## src/rtl/fifo_rd_stream.sv

```systemverilog
// Read-side drain stage for a standard-mode FIFO: issues reads, hides the one-cycle
// read latency in a small prefetch buffer and emits fixed-length framed stream bursts.
module fifo_rd_stream #(
  parameter int DATA_WIDTH      = 32,
  parameter int BUF_DEPTH       = 4,
  parameter int BURST_LEN       = 16,
  parameter int FRAME_CNT_WIDTH = 16
) (
  input  logic                               rd_clk,
  input  logic                               rst,
  input  logic                               fifo_empty,
  input  logic                               fifo_valid,
  input  logic [DATA_WIDTH-1:0]              fifo_dout,
  output logic                               fifo_rd_en,
  output logic                               m_valid,
  input  logic                               m_ready,
  output logic [DATA_WIDTH-1:0]              m_data,
  output logic                               m_last,
  output logic [FRAME_CNT_WIDTH-1:0]         frame_cnt,
  output logic [$clog2(BUF_DEPTH+1)-1:0]     buf_level,
  output logic                               ovf_err
);

  localparam int AW = (BUF_DEPTH > 1) ? $clog2(BUF_DEPTH) : 1;
  localparam int LW = $clog2(BUF_DEPTH + 1);
  localparam int BW = (BURST_LEN > 1) ? $clog2(BURST_LEN) : 1;
  localparam logic [LW-1:0] OCC_FULL  = LW'(BUF_DEPTH);
  localparam logic [BW-1:0] BEAT_LAST = BW'(BURST_LEN - 1);

  logic [DATA_WIDTH-1:0]      mem_q [BUF_DEPTH];
  logic [DATA_WIDTH-1:0]      mem_d [BUF_DEPTH];
  logic [AW-1:0]              hptr_q, hptr_d, tptr_q, tptr_d;
  logic [LW-1:0]              occ_q, occ_d;
  logic                       pend_q, pend_d;
  logic [BW-1:0]              beat_q, beat_d;
  logic [FRAME_CNT_WIDTH-1:0] frame_cnt_q, frame_cnt_d;
  logic                       ovf_q, ovf_d;
  logic                       rd_en_c, pop_c, push_ok_c;

  // Stream handshake: a beat transfers on a cycle where m_valid && m_ready; once
  // m_valid is high, m_data/m_last stay put until that transfer happens.
  always_comb begin
    rd_en_c   = !rst && !fifo_empty &&
                (({1'b0, occ_q} + {{LW{1'b0}}, pend_q}) < (LW + 1)'(BUF_DEPTH));
    pop_c     = (occ_q != '0) && m_ready;
    // At full, an incoming word is only kept if a beat leaves in the same cycle.
    push_ok_c = fifo_valid && ((occ_q != OCC_FULL) || pop_c);

    mem_d = mem_q;
    if (push_ok_c) mem_d[tptr_q] = fifo_dout;

    tptr_d      = tptr_q + AW'(push_ok_c);
    hptr_d      = hptr_q + AW'(pop_c);
    occ_d       = occ_q + LW'(push_ok_c) - LW'(pop_c);
    pend_d      = rd_en_c;
    ovf_d       = ovf_q | (fifo_valid && !push_ok_c);
    beat_d      = beat_q;
    frame_cnt_d = frame_cnt_q;
    if (pop_c) begin
      if (beat_q == BEAT_LAST) begin
        beat_d      = '0;
        frame_cnt_d = frame_cnt_q + FRAME_CNT_WIDTH'(1);
      end else begin
        beat_d = beat_q + BW'(1);
      end
    end
  end

  always_ff @(posedge rd_clk or posedge rst) begin
    if (rst) begin
      for (int i = 0; i < BUF_DEPTH; i++) mem_q[i] <= '0;
      hptr_q      <= '0;
      tptr_q      <= '0;
      occ_q       <= '0;
      pend_q      <= 1'b0;
      beat_q      <= '0;
      frame_cnt_q <= '0;
      ovf_q       <= 1'b0;
    end else begin
      for (int i = 0; i < BUF_DEPTH; i++) mem_q[i] <= mem_d[i];
      hptr_q      <= hptr_d;
      tptr_q      <= tptr_d;
      occ_q       <= occ_d;
      pend_q      <= pend_d;
      beat_q      <= beat_d;
      frame_cnt_q <= frame_cnt_d;
      ovf_q       <= ovf_d;
    end
  end

  always_comb begin
    fifo_rd_en = rd_en_c;
    m_valid    = (occ_q != '0);
    m_data     = mem_q[hptr_q];
    m_last     = (occ_q != '0) && (beat_q == BEAT_LAST);
    frame_cnt  = frame_cnt_q;
    buf_level  = occ_q;
    ovf_err    = ovf_q;
  end

endmodule

```

## config.mk

```make
export PLATFORM = ihp-sg13g2
export DESIGN_NAME = fifo_rd_stream
export DESIGN_NICKNAME = d
export VERILOG_FILES = /design/src/rtl/fifo_rd_stream.sv
export SDC_FILE = /design/constraint.sdc
export NUM_CORES = 1
export LEC_CHECK = 0
export BUFFER_PORTS_ARGS = -buffer_cell sg13g2_buf_4
export CAP_MARGIN = 5
export CELL_PAD_IN_SITES_DETAIL_PLACEMENT = 0
export CELL_PAD_IN_SITES_GLOBAL_PLACEMENT = 1
export CORE_MARGIN = 35
export CORE_UTILIZATION = 26
export CTS_CLUSTER_DIAMETER = 50
export DETAILED_ROUTE_END_ITERATION = 10
export GPL_TIMING_DRIVEN = 0
export PLACE_DENSITY = 0.51
export SLEW_MARGIN = 20
export SYNTH_ARGS = -nofsm -noshare
export SYNTH_HDL_FRONTEND = slang
export SYNTH_SLANG_ARGS = --single-unit
```

## constraint.sdc

```tcl
create_clock -name rd_clk -period 5.3 [get_ports rd_clk]
set_clock_uncertainty 0.1 [all_clocks]
set_input_delay 1.06 -clock rd_clk [delete_from_list [all_inputs] [get_ports rd_clk]]
set_output_delay 1.06 -clock rd_clk [all_outputs]
set_load 0.005 [all_outputs]
```

### Word-level counts from Yosys, hierarchy flattened

Cells that the tools add are included.

| word-level totals | value |
|---|---|
| register bits after elaboration | 157 |
| input port bits | 37 |
| output and inout bits | 55 |
| logic and storage cells | 47 |

| operators by class | value |
|---|---|
| add/sub/neg operators | 7 |
| $lt $le $gt $ge | 4 |
| equality and inequality tests | 2 |
| muxes and demuxes | 7 |
| bitwise operators | 3 |
| reduce and logical (&&, ||, !) cells | 13 |

Operator list:

| operator | number |
|---|---|
| $bwmux W128 | 1 |
| $mux W32 | 3 |
| $bmux W32 S2 | 1 |
| $demux W32 S2 | 1 |
| $add A16 B1 Y16 const B | 1 |
| $logic_and A1 B1 Y1 | 7 |
| $ge A3 B3 Y1 const B | 2 |
| $not A2 Y3 | 2 |
| $add A2 B1 Y2 | 2 |
| $add A3 B1 Y4 | 1 |
| $add A4 B1 Y4 const B | 1 |
| $eq A4 B4 Y1 const B | 1 |
| $lt A4 B3 Y1 const B | 1 |
| $mux W4 | 1 |
| $add A3 B1 Y3 | 1 |
| $logic_not A1 Y1 | 3 |
| $lt A3 B1 Y1 const B | 1 |
| $ne A3 B3 Y1 const B | 1 |
| $reduce_bool A3 Y1 | 1 |
| $sub A3 B1 Y3 | 1 |
| $reduce_and A2 Y1 | 1 |
| $logic_or A1 B1 Y1 | 1 |
| $or A1 B1 Y1 | 1 |

### Logic depth before layout (Yosys ltp)

Gate-level depths: netlist (run 1).

| depth | value |
|---|---|
| word-level depth | 7 |
| depth in mapped cells | 7 |
| depth with buffers taken out | 4 |

### Worst setup path after synthesis (run 1)

OpenSTA, ideal clock, no wires.

| timing | value |
|---|---|
| kind | input -> output |
| from | input port rst |
| to | output port fifo_rd_en |
| arrival | 1229 ps |
| required time | 4140 ps |
| setup slack | 2911 ps |
| cell stages on the path | 1 |
| path buffers | 0 |
| path through | nor4_1 |

| between the ends | value |
|---|---|
| word-level cells in the longest chain between the ends | 3 |

RTL lines:

| what | line | source |
|---|---|---|
| from (decl) | 10 | `input logic rst,` |
| $logic_not A1 Y1 (no source line) | - |  |
| $logic_and A1 B1 Y1 (2 in series) | 43 | `rd_en_c = !rst && !fifo_empty &&` |
| to (decl) | 14 | `output logic fifo_rd_en,` |

Every way passes these cells.

### Worst setup path after layout (run 1)

| timing | value |
|---|---|
| from | register hptr_q[0] |
| to | output port m_data[19] |

| between the ends | value |
|---|---|
| word-level cells in the longest chain between the ends | 4 |

RTL lines:

| what | line | source |
|---|---|---|
| from (decl) | 32 | `logic [AW-1:0] hptr_q, hptr_d, tptr_q, tptr_d;` |
| from (signal assigned) | 81 | `hptr_q <= hptr_d;` |
| $not A2 Y3 (implied by the code) | 94 | `m_data = mem_q[hptr_q];` |
| $bmux W32 S2 | 94 |  |
| $mux W32 (implied by the code) (2 in series) | 94 |  |
| to (decl) | 17 | `output logic [DATA_WIDTH-1:0] m_data,` |

Every way passes these cells. The select of a mux whose other input is x is not followed.

==> impl_metrics.yaml, run 1 <==
yosys:
  yosys_warnings: 1
  synth.ff_latch_count: 157
  yosysSeqAreaShare_pct: 60.0
  ys_types: 30
  synth_area_mm2: 0.0128
  postSynthCellCount: 442
  synth_area_per_cell_um2: 29.0
  synth_nets: 479
sta:
  max_freq_mhz: 329
  hold_viol: 0
  slew-limit-headroom_pct: 74.1
  drv_slew: 0
  setup_viol: 0
  tightestPinTransition_ns: 0.648
  rsz0062_at_grt: "no"
  fin_setup_tns_ns: 0
  hold_slack_ns: 0.182
  layout_min_cycle_time_ns: 3.04
  min_period_over_period_pct: 57.3
  drv_fanout: 1
power:
  power.leakage_nw: 2180
  power.density_mw_per_mm2: 337
  power.total_mw: 5.40
  peakVddDrop_v: 0.00409
flow_run:
  maxCapViolations: 0
clock_tree:
  cts.sinks: 157
  ctsHoldBuffers: 0
  clockBufferDepth: 3
  clk_latency_ns: 0.37
  cts_made_buffers: 49
  cts_tree: "built"
  clk_pin_slew_ns: 0.03
  cts_max_level: 5
  cts_root_buf: "buf_8"
  cts_resized: 0
  cts_setup_buffers: 0
global_route:
  grt_pass1_wl_um: 40600
  grt_max_degree: 17
  grt_overflow: 0
  grt_pass1_vias: 4805
  antenna_found_initial: 0
  grt.total_usage_pct: 4.34
cells_and_area:
  final_cell_mix: "157 x dfrbpq_1, 128 x mux2_1, 93 x buf_4"
  drive_gt1_share_pct: 26.6
  design_area_mm2: 0.0160
  area_delta_synth_final_pct: 24.9
  nets: 672
  fin_cells: 636
  final_common_cell: "dfrbpq_1"
  antennaDiodeCount: 0
hold_path:
  min_path_type: "reg -> reg"
  hp-start: "frame_cnt[15]"
status:
  outcome: "finished, violations left"
  violations: "fanout limit"
worst_setup_path:
  r2r-start: "buf_level[0]"
  required_ns: 4.14
  r2r_slack_ns: 3.23
  critical_path.startpoint_type: "flop"
  slowest_stage: "buf_1"
  cpPeakStageDelay_ns: 0.41
  critPathMaxFanout: 8
  worst_setup_path_end_kind: "primary output"
  crit_type: "reg -> out"
  path_cells: "buf_1 > buf_2 > buf_1 > mux4_1 > buf_4"
  crit_buf_inv: 4
  crit_path_frequent_cell: "buf_1"
  critical-path-top-delay-family: "buffers and inverters"
  startpoint: "hptr_q[0]"
  cp.arrival_ns: 1.88
place:
  placed_cells: 584
  place_congestion: 0.517
  place.detailed.hpwl_um: 21100
  io_buffers: 89
  place_area_mm2: 0.0145
floorplan:
  ios: 92
  num_rows: 58
  die_h_um: 292
  core_area_mm2: 0.0486
  n_tap_cell: 0
  die_width_um: 292
  start_util_pct: 26.4
  fp.dieArea_mm2: 0.0853
drt:
  viasPerCell: 6.55
  vias: 4163
  firstDrtPassIters: 4
  final_antenna_net_count: 0
  route.detailed.wl_per_inst_um: 43.9
  drc_errors: 0
  drt_iter0_markers: 90
  drt_wl_total_um: 27900
[flip-flops by register name, indices dropped and copies added (netlist names)]
signal     cells
hptr_q         2
pend_q         1
ovf_err        1
beat_q         4
tptr_q         2
mem_q        128
frame_cnt     16
buf_level      3
[area by class of cell]
cell class / count / area, um^2
Clock buffer: 49 / 1500
Sequential cell: 157 / 7690
Multi-Input combinational cell: 247 / 4570
Clock inverter: 3 / 16.3
Inverter: 8 / 43.5
Timing Repair Buffer: 142 / 1680
Buffer: 30 / 513
Fill cell: 2993 / 32600
[layer usage]
layer   share of wire (%)  vias up  track usage, %  wire length, um
Metal1                  -     2176               -                -
Metal5                  0        -               0                0
Metal4               0.10        0               0               28
Metal2                 53     1979            10.1            14800
Metal3                 47        8            7.49            13100
[final timing paths]
| path | end | depth (start not counted) |
|---|---|---|
| min reg2reg | frame_cnt[15] | 1 |
| min | frame_cnt[15] | 1 |
| max | m_data[19] | 5 |
| min in group asynchronous | mem_q[87] | 4 |
| max in group asynchronous | mem_q[67] | 6 |
| max reg2reg | mem_q[66] | 7 |
[power breakdown]
part | switching (mW) | internal, mW
sequential | 0.194 | 2.36
combinational | 0.544 | 0.997
clock | 0.409 | 0.896
total | 1.15 | 4.25
[cell families (layout without fill, tap and decap cells)]
family / Yosys count / in the layout / share of synthesized area (%)
AOI/OAI and AO/OA: 5 / 5 / 0.396
and+or+nand+nor: 57 / 57 / 4.83
muxes: 160 / 160 / 27.6
buffers and inverters: 38 / 232 / 4.34
DFF: 157 / 157 / 60.0
xor gates and xnor gates: 25 / 25 / 2.83
[through the flow]
| stage | util [%] | setup slack, ns |
|---|---|---|
| global placement | 29.0 | 0.154 |
| CTS | 32.9 | 2.20 |
| detailed placement | 29.8 | 2.31 |
| floorplan | - | 1.26 |
| global route | 32.9 | 2.15 |
| finish | 32.9 | 2.26 |
[synth_stat cells]
cell	number	area [um^2]
a21oi_1	2	18.1
nor3_1	4	36.3
nand4_1	6	65.3
or2_1	1	9.07
or3_2	1	14.5
nor2_1	5	36.3
xnor2_1	19	276
nor2b_1	1	9.07
mux2_1	128	2320
and4_1	4	58.1
xor2_1	6	87.1
inv_1	8	43.5
nand3b_1	1	12.7
nor3_2	1	16.3
and3_1	2	25.4
dfrbpq_1	157	7690
buf_1	7	50.8
buf_4	4	58.1
nor2_2	1	10.9
nand2b_1	3	27.2
nor4_2	5	109
a221oi_1	1	14.5
nor4_1	1	10.9
and2_1	3	27.2
buf_8	16	377
mux4_1	32	1220
o21ai_1	2	18.1
nand2_1	7	50.8
buf_2	3	27.2
nand3_1	11	99.8
Note: power is estimated with default switching activity, not from simulation.
==> run 2, diff against run 1 <==
PLACE_DENSITY = 0.53   (was 0.51)
clock period = 2.7 ns   (was 5.3 ns; I/O delays follow)
==> run 2 against run 1 <==
Compared with the run above:
- the run still ends with fanout limit unresolved
- critical endpoint is now m_data[10]
- sequential power increased by 97%
- highest routed layer unchanged
- largest cell class unchanged
- cell area is essentially flat
- flip-flop and latch count is the same
==> impl_metrics.yaml, run 2 (same netlist as run 1, synthesis figures left out) <==
status:
  outcome: "finished, violations left"
  violations: "fanout limit"
cells_and_area:
  drive_gt1_share_pct: 26.8
  nets: 670
  largest_reg_flops: 128
  area_delta_synth_final_pct: 24.8
  design_area_mm2: 0.0160
  final_common_cell: "dfrbpq_1"
  fin_cells: 634
  post-route-util_pct: 32.9
  antennaDiodeCount: 0
  top_register: "mem_q"
  final_cell_mix: "157 x dfrbpq_1, 128 x mux2_1, 93 x buf_4"
clock_tree:
  cts_tree: "built"
  cts_made_buffers: 49
  cts.sinks: 157
  cts_root_buf: "buf_8"
  clk_latency_ns: 0.37
  cts_resized: 0
  ctsHoldBuffers: 0
  clk_pin_slew_ns: 0.03
  cts_setup_buffers: 0
  clockBufferDepth: 3
  cts_max_level: 5
worst_setup_path:
  required_ns: 2.06
  critPathMaxFanout: 8
  critical_path.startpoint_type: "flop"
  r2r_slack_ns: 0.73
  startpoint: "hptr_q[0]"
  crit_type: "reg -> out"
  r2r-start: "buf_level[2]"
  cp.arrival_ns: 1.88
  worst_setup_path_end_kind: "primary output"
floorplan:
  start_util_pct: 26.4
  die_h_um: 292
  fp.dieArea_mm2: 0.0853
  core_area_mm2: 0.0486
  n_tap_cell: 0
  ios: 92
  die_width_um: 292
  num_rows: 58
sta:
  hold_viol: 0
  drv_slew: 0
  tightestPinTransition_ns: 0.580
  setup_viol: 0
  slew-limit-headroom_pct: 76.9
  max_freq_mhz: 396
  drv_fanout: 1
  layout_min_cycle_time_ns: 2.52
  rsz0062_at_grt: "no"
  min_period_over_period_pct: 93.5
drt:
  final_antenna_net_count: 0
  drt_wl_total_um: 27700
  drt_iter0_markers: 138
  firstDrtPassIters: 4
  drc_errors: 0
  vias: 4142
  route.detailed.wl_per_inst_um: 43.6
  viasPerCell: 6.53
place:
  place_area_mm2: 0.0145
  place.detailed.hpwl_um: 21500
  placed_cells: 582
  place_congestion: 0.499
  io_buffers: 89
global_route:
  antenna_found_initial: 0
  grt_pass1_vias: 4788
  grt.total_usage_pct: 4.31
  grt_overflow: 0
  grt_max_degree: 17
  grt_pass1_wl_um: 40400
power:
  power.leakage_nw: 2180
  power.total_mw: 10.6
  peakVddDrop_v: 0.00862
  power.density_mw_per_mm2: 661
hold_path:
  min_path_type: "reg -> reg"
  hp-start: "ovf_err"
flow_run:
  maxCapViolations: 0
[run 2: changes by cell type in the layout (fill, tap and decap cells not counted)]
cell   before  now
inv_1      11   10
inv_2       0    1
buf_1      60   58
[run 2: routing by layer]
metal   GRT usage (%)  up-vias  routed length [um]
Metal3           7.08       14               12400
Metal2           10.5     1955               15200
Metal5              0        -                   0
Metal4              0        0                  35
Metal1              -     2173                   -
[run 2: where the power goes]
part,total (mW),switching [mW],internal (mW)
clock,2.54,0.784,1.76
sequential,5.02,0.387,4.63
combinational,3.01,1.06,1.96
total,10.6,2.23,8.34
[run 2: path summary, 6_finish.rpt]
path | to | cells past startpoint
max | m_data[10] | 5
max in group asynchronous | mem_q[100] | 6
min in group asynchronous | mem_q[90] | 4
max reg2reg | mem_q[80] | 8
min reg2reg | ovf_err | 1
min | ovf_err | 1
[run 2: critical path: stages (launching register included)]
cell and delay, ns:
dfrbpq_1 0.16, buf_1 0.25, buf_2 0.21, buf_1 0.41, mux4_1 0.38, buf_4 0.10
[run 2: stage by stage]
stage	worst slack, ns	hold slack, ns	TNS (ns)
6_report	0.176	0.190	0
5_1_grt	0.0214	0.197	0
4_1_cts	0.0748	0.191	0
3_5_place_dp	0.444	0.183	0
3_3_place_gp	-0.0900	0.172	-5.44
2_1_floorplan	0.489	0.161	0
[run 2: final cells by class]
cell class                 instances  area, um^2
buffer                            30         513
clock buffer                      49        1500
clock inverter                     3        16.3
fill                            3001       32600
inverter                           8        45.4
multi-input combinational        247        4570
sequential                       157        7690
timing repair buffer             140        1660
==> run 3, diff against run 2 <==
CTS_BUF_LIST = sg13g2_buf_4   (was unset)
CTS_CLUSTER_SIZE = 5   (was unset)
==> run 3 against run 2 <==
Compared with the run above:
- register-to-register slack lost 0.02 ns
- the flow still finishes with violations (fanout limit)
- core utilization shrank 1.6 points
- critical endpoint is now m_data[23]
- hold slack gained 0.0045 ns
- sequential power is essentially flat
- count of clock-buffer cells in the layout is the same
- largest power group unchanged
- maximum frequency grew 2.0%
- critical path type unchanged
- flip-flop and latch count is the same
- clock power shrank 51%
- total power shrank 12%
- cell count is the same
- die area is the same
- setup slack gained 0.050 ns
- highest routed layer unchanged
==> impl_metrics.yaml, run 3 (same netlist as run 1, synthesis figures left out) <==
status:
  outcome: "finished, violations left"
  violations: "fanout limit"
cells_and_area:
  antennaDiodeCount: 0
  drive_gt1_share_pct: 27.1
  area_delta_synth_final_pct: 18.7
  design_area_mm2: 0.0152
  top_register: "mem_q"
  final_cell_mix: "157 x dfrbpq_1, 142 x buf_4, 128 x mux2_1"
  n_fill_cell: 3057
  fin_cells: 634
  final_common_cell: "dfrbpq_1"
  nets: 670
  largest_reg_flops: 128
floorplan:
  num_rows: 58
  die_h_um: 292
  n_tap_cell: 0
  die_width_um: 292
  core_area_mm2: 0.0486
  start_util_pct: 26.4
  fp.dieArea_mm2: 0.0853
  ios: 92
drt:
  vias: 4124
  drc_errors: 0
  final_antenna_net_count: 0
  route.detailed.wl_per_inst_um: 43.8
  drt_wl_total_um: 27700
  drt_iter0_markers: 130
  firstDrtPassIters: 4
  viasPerCell: 6.50
worst_setup_path:
  r2r_slack_ns: 0.71
  critPathMaxFanout: 8
  cp.arrival_ns: 1.83
  rr_endpoint: "mem_q[80]"
  r2r_cells: 8
  r2r-start: "buf_level[2]"
  required_ns: 2.06
  worst_setup_path_end_kind: "primary output"
  critical_path.startpoint_type: "flop"
  crit_type: "reg -> out"
place:
  placed_cells: 582
  place_congestion: 0.499
  place_ws_ns: 0.444
  place.detailed.hpwl_um: 21500
  io_buffers: 89
  place_area_mm2: 0.0145
power:
  p_sw_mw: 2.03
  internal-power_mw: 7.24
  p_sw_share_pct: 21.9
  p_comb_share_pct: 32.5
  p_seq_share_pct: 54.0
  power.leakage_nw: 2200
  peakVddDrop_v: 0.00767
  power.total_mw: 9.27
  p_clk_share_pct: 13.5
  power.density_mw_per_mm2: 609
sta:
  rsz0062_at_grt: "no"
  max_freq_mhz: 404
  min_period_over_period_pct: 91.6
  drv_fanout: 1
  slew-limit-headroom_pct: 76.6
  drv_slew: 0
  tightestPinTransition_ns: 0.586
  hold_viol: 0
  layout_min_cycle_time_ns: 2.47
  setup_viol: 0
  setup_ws_ns: 0.226
  hold_slack_ns: 0.195
clock_tree:
  cts_max_level: 5
  ctsHoldBuffers: 0
  clk_latency_ns: 0.39
  cts.sinks: 157
  clk_pin_slew_ns: 0.04
  cts_tree: "built"
  cts_made_buffers: 49
  cts_root_buf: "buf_4"
  cts_setup_buffers: 0
  clockBufferDepth: 3
flow_run:
  maxCapViolations: 0
global_route:
  grt_max_degree: 17
  grt.total_usage_pct: 4.32
  antenna_found_initial: 0
  grt_pass1_wl_um: 40400
  grt_overflow: 0
  grt_pass1_vias: 4775
hold_path:
  min_path_cells: 1
  holdPathEnd: "ovf_err"
  hp-start: "ovf_err"
  min_path_type: "reg -> reg"
-- run 3: changes by cell type in the layout (fill, tap and decap cells not counted) --
cell and delta:
buf_1 -2, buf_16 -16, buf_2 +2, buf_4 +49
buf_8 -33
-- run 3: metrics by stage --
stage,utilization [%],TNS [ns]
detailed placement,29.8,0
global placement,29.0,-5.44
CTS,31.3,0
finish,31.3,0
floorplan,-,0
global route,31.3,0
-- run 3: worst max-delay path, cell delays in order (launching register included) --
cell	delay, ns
dfrbpq_1	0.17
buf_1	0.25
buf_2	0.20
buf_1	0.37
mux4_1	0.36
buf_4	0.10
-- run 3: what timing repair did --
action | 4_1_cts | 5_1_grt
hold endpoints to repair | 0 | 0
resized for setup | 0 | 2
setup endpoints to repair | 0 | 2
-- run 3: area by class of cell --
class                   count  area (um^2)  share of cell area, %
multi-input cells         247         4570                   30.1
inverters                   8         45.4                  0.298
repair buffers            140         1670                   10.9
clock inverters             3         16.3                  0.107
plain buffers              30          513                   3.37
flip-flops and latches    157         7690                   50.5
clock buffers              49          711                   4.67
-- run 3: how the worst max path moves through the flow --
stage	startpoint	to	slack, ns	cells past startpoint
after floorplan	rst	beat_q[0]	0.49	1
after detailed placement	m_ready	mem_q[15]	0.44	9
after global placement	rst	mem_q[15]	-0.09	2
final	hptr_q[0]	m_data[23]	0.23	5
after global routing	hptr_q[0]	m_data[23]	0.06	5
after CTS	hptr_q[0]	m_data[10]	0.05	5
-- run 3: layer usage --
metal   GRT usage [%]  routed length, um
Metal5              0                  0
Metal4              0                 34
Metal3           7.02              12400
Metal2           10.6              15300
-- run 3: power groups by stage --
stage | clock network (mW) | logic (mW) | registers (mW)
2_1_floorplan | 0 | 1.89 | 4.91
3_3_place_gp | 0 | 3.03 | 4.99
3_5_place_dp | 0 | 3.13 | 5.05
4_1_cts | 1.29 | 3.15 | 5.01
5_1_grt | 1.38 | 3.31 | 5.09
6_report | 1.25 | 3.01 | 5.01
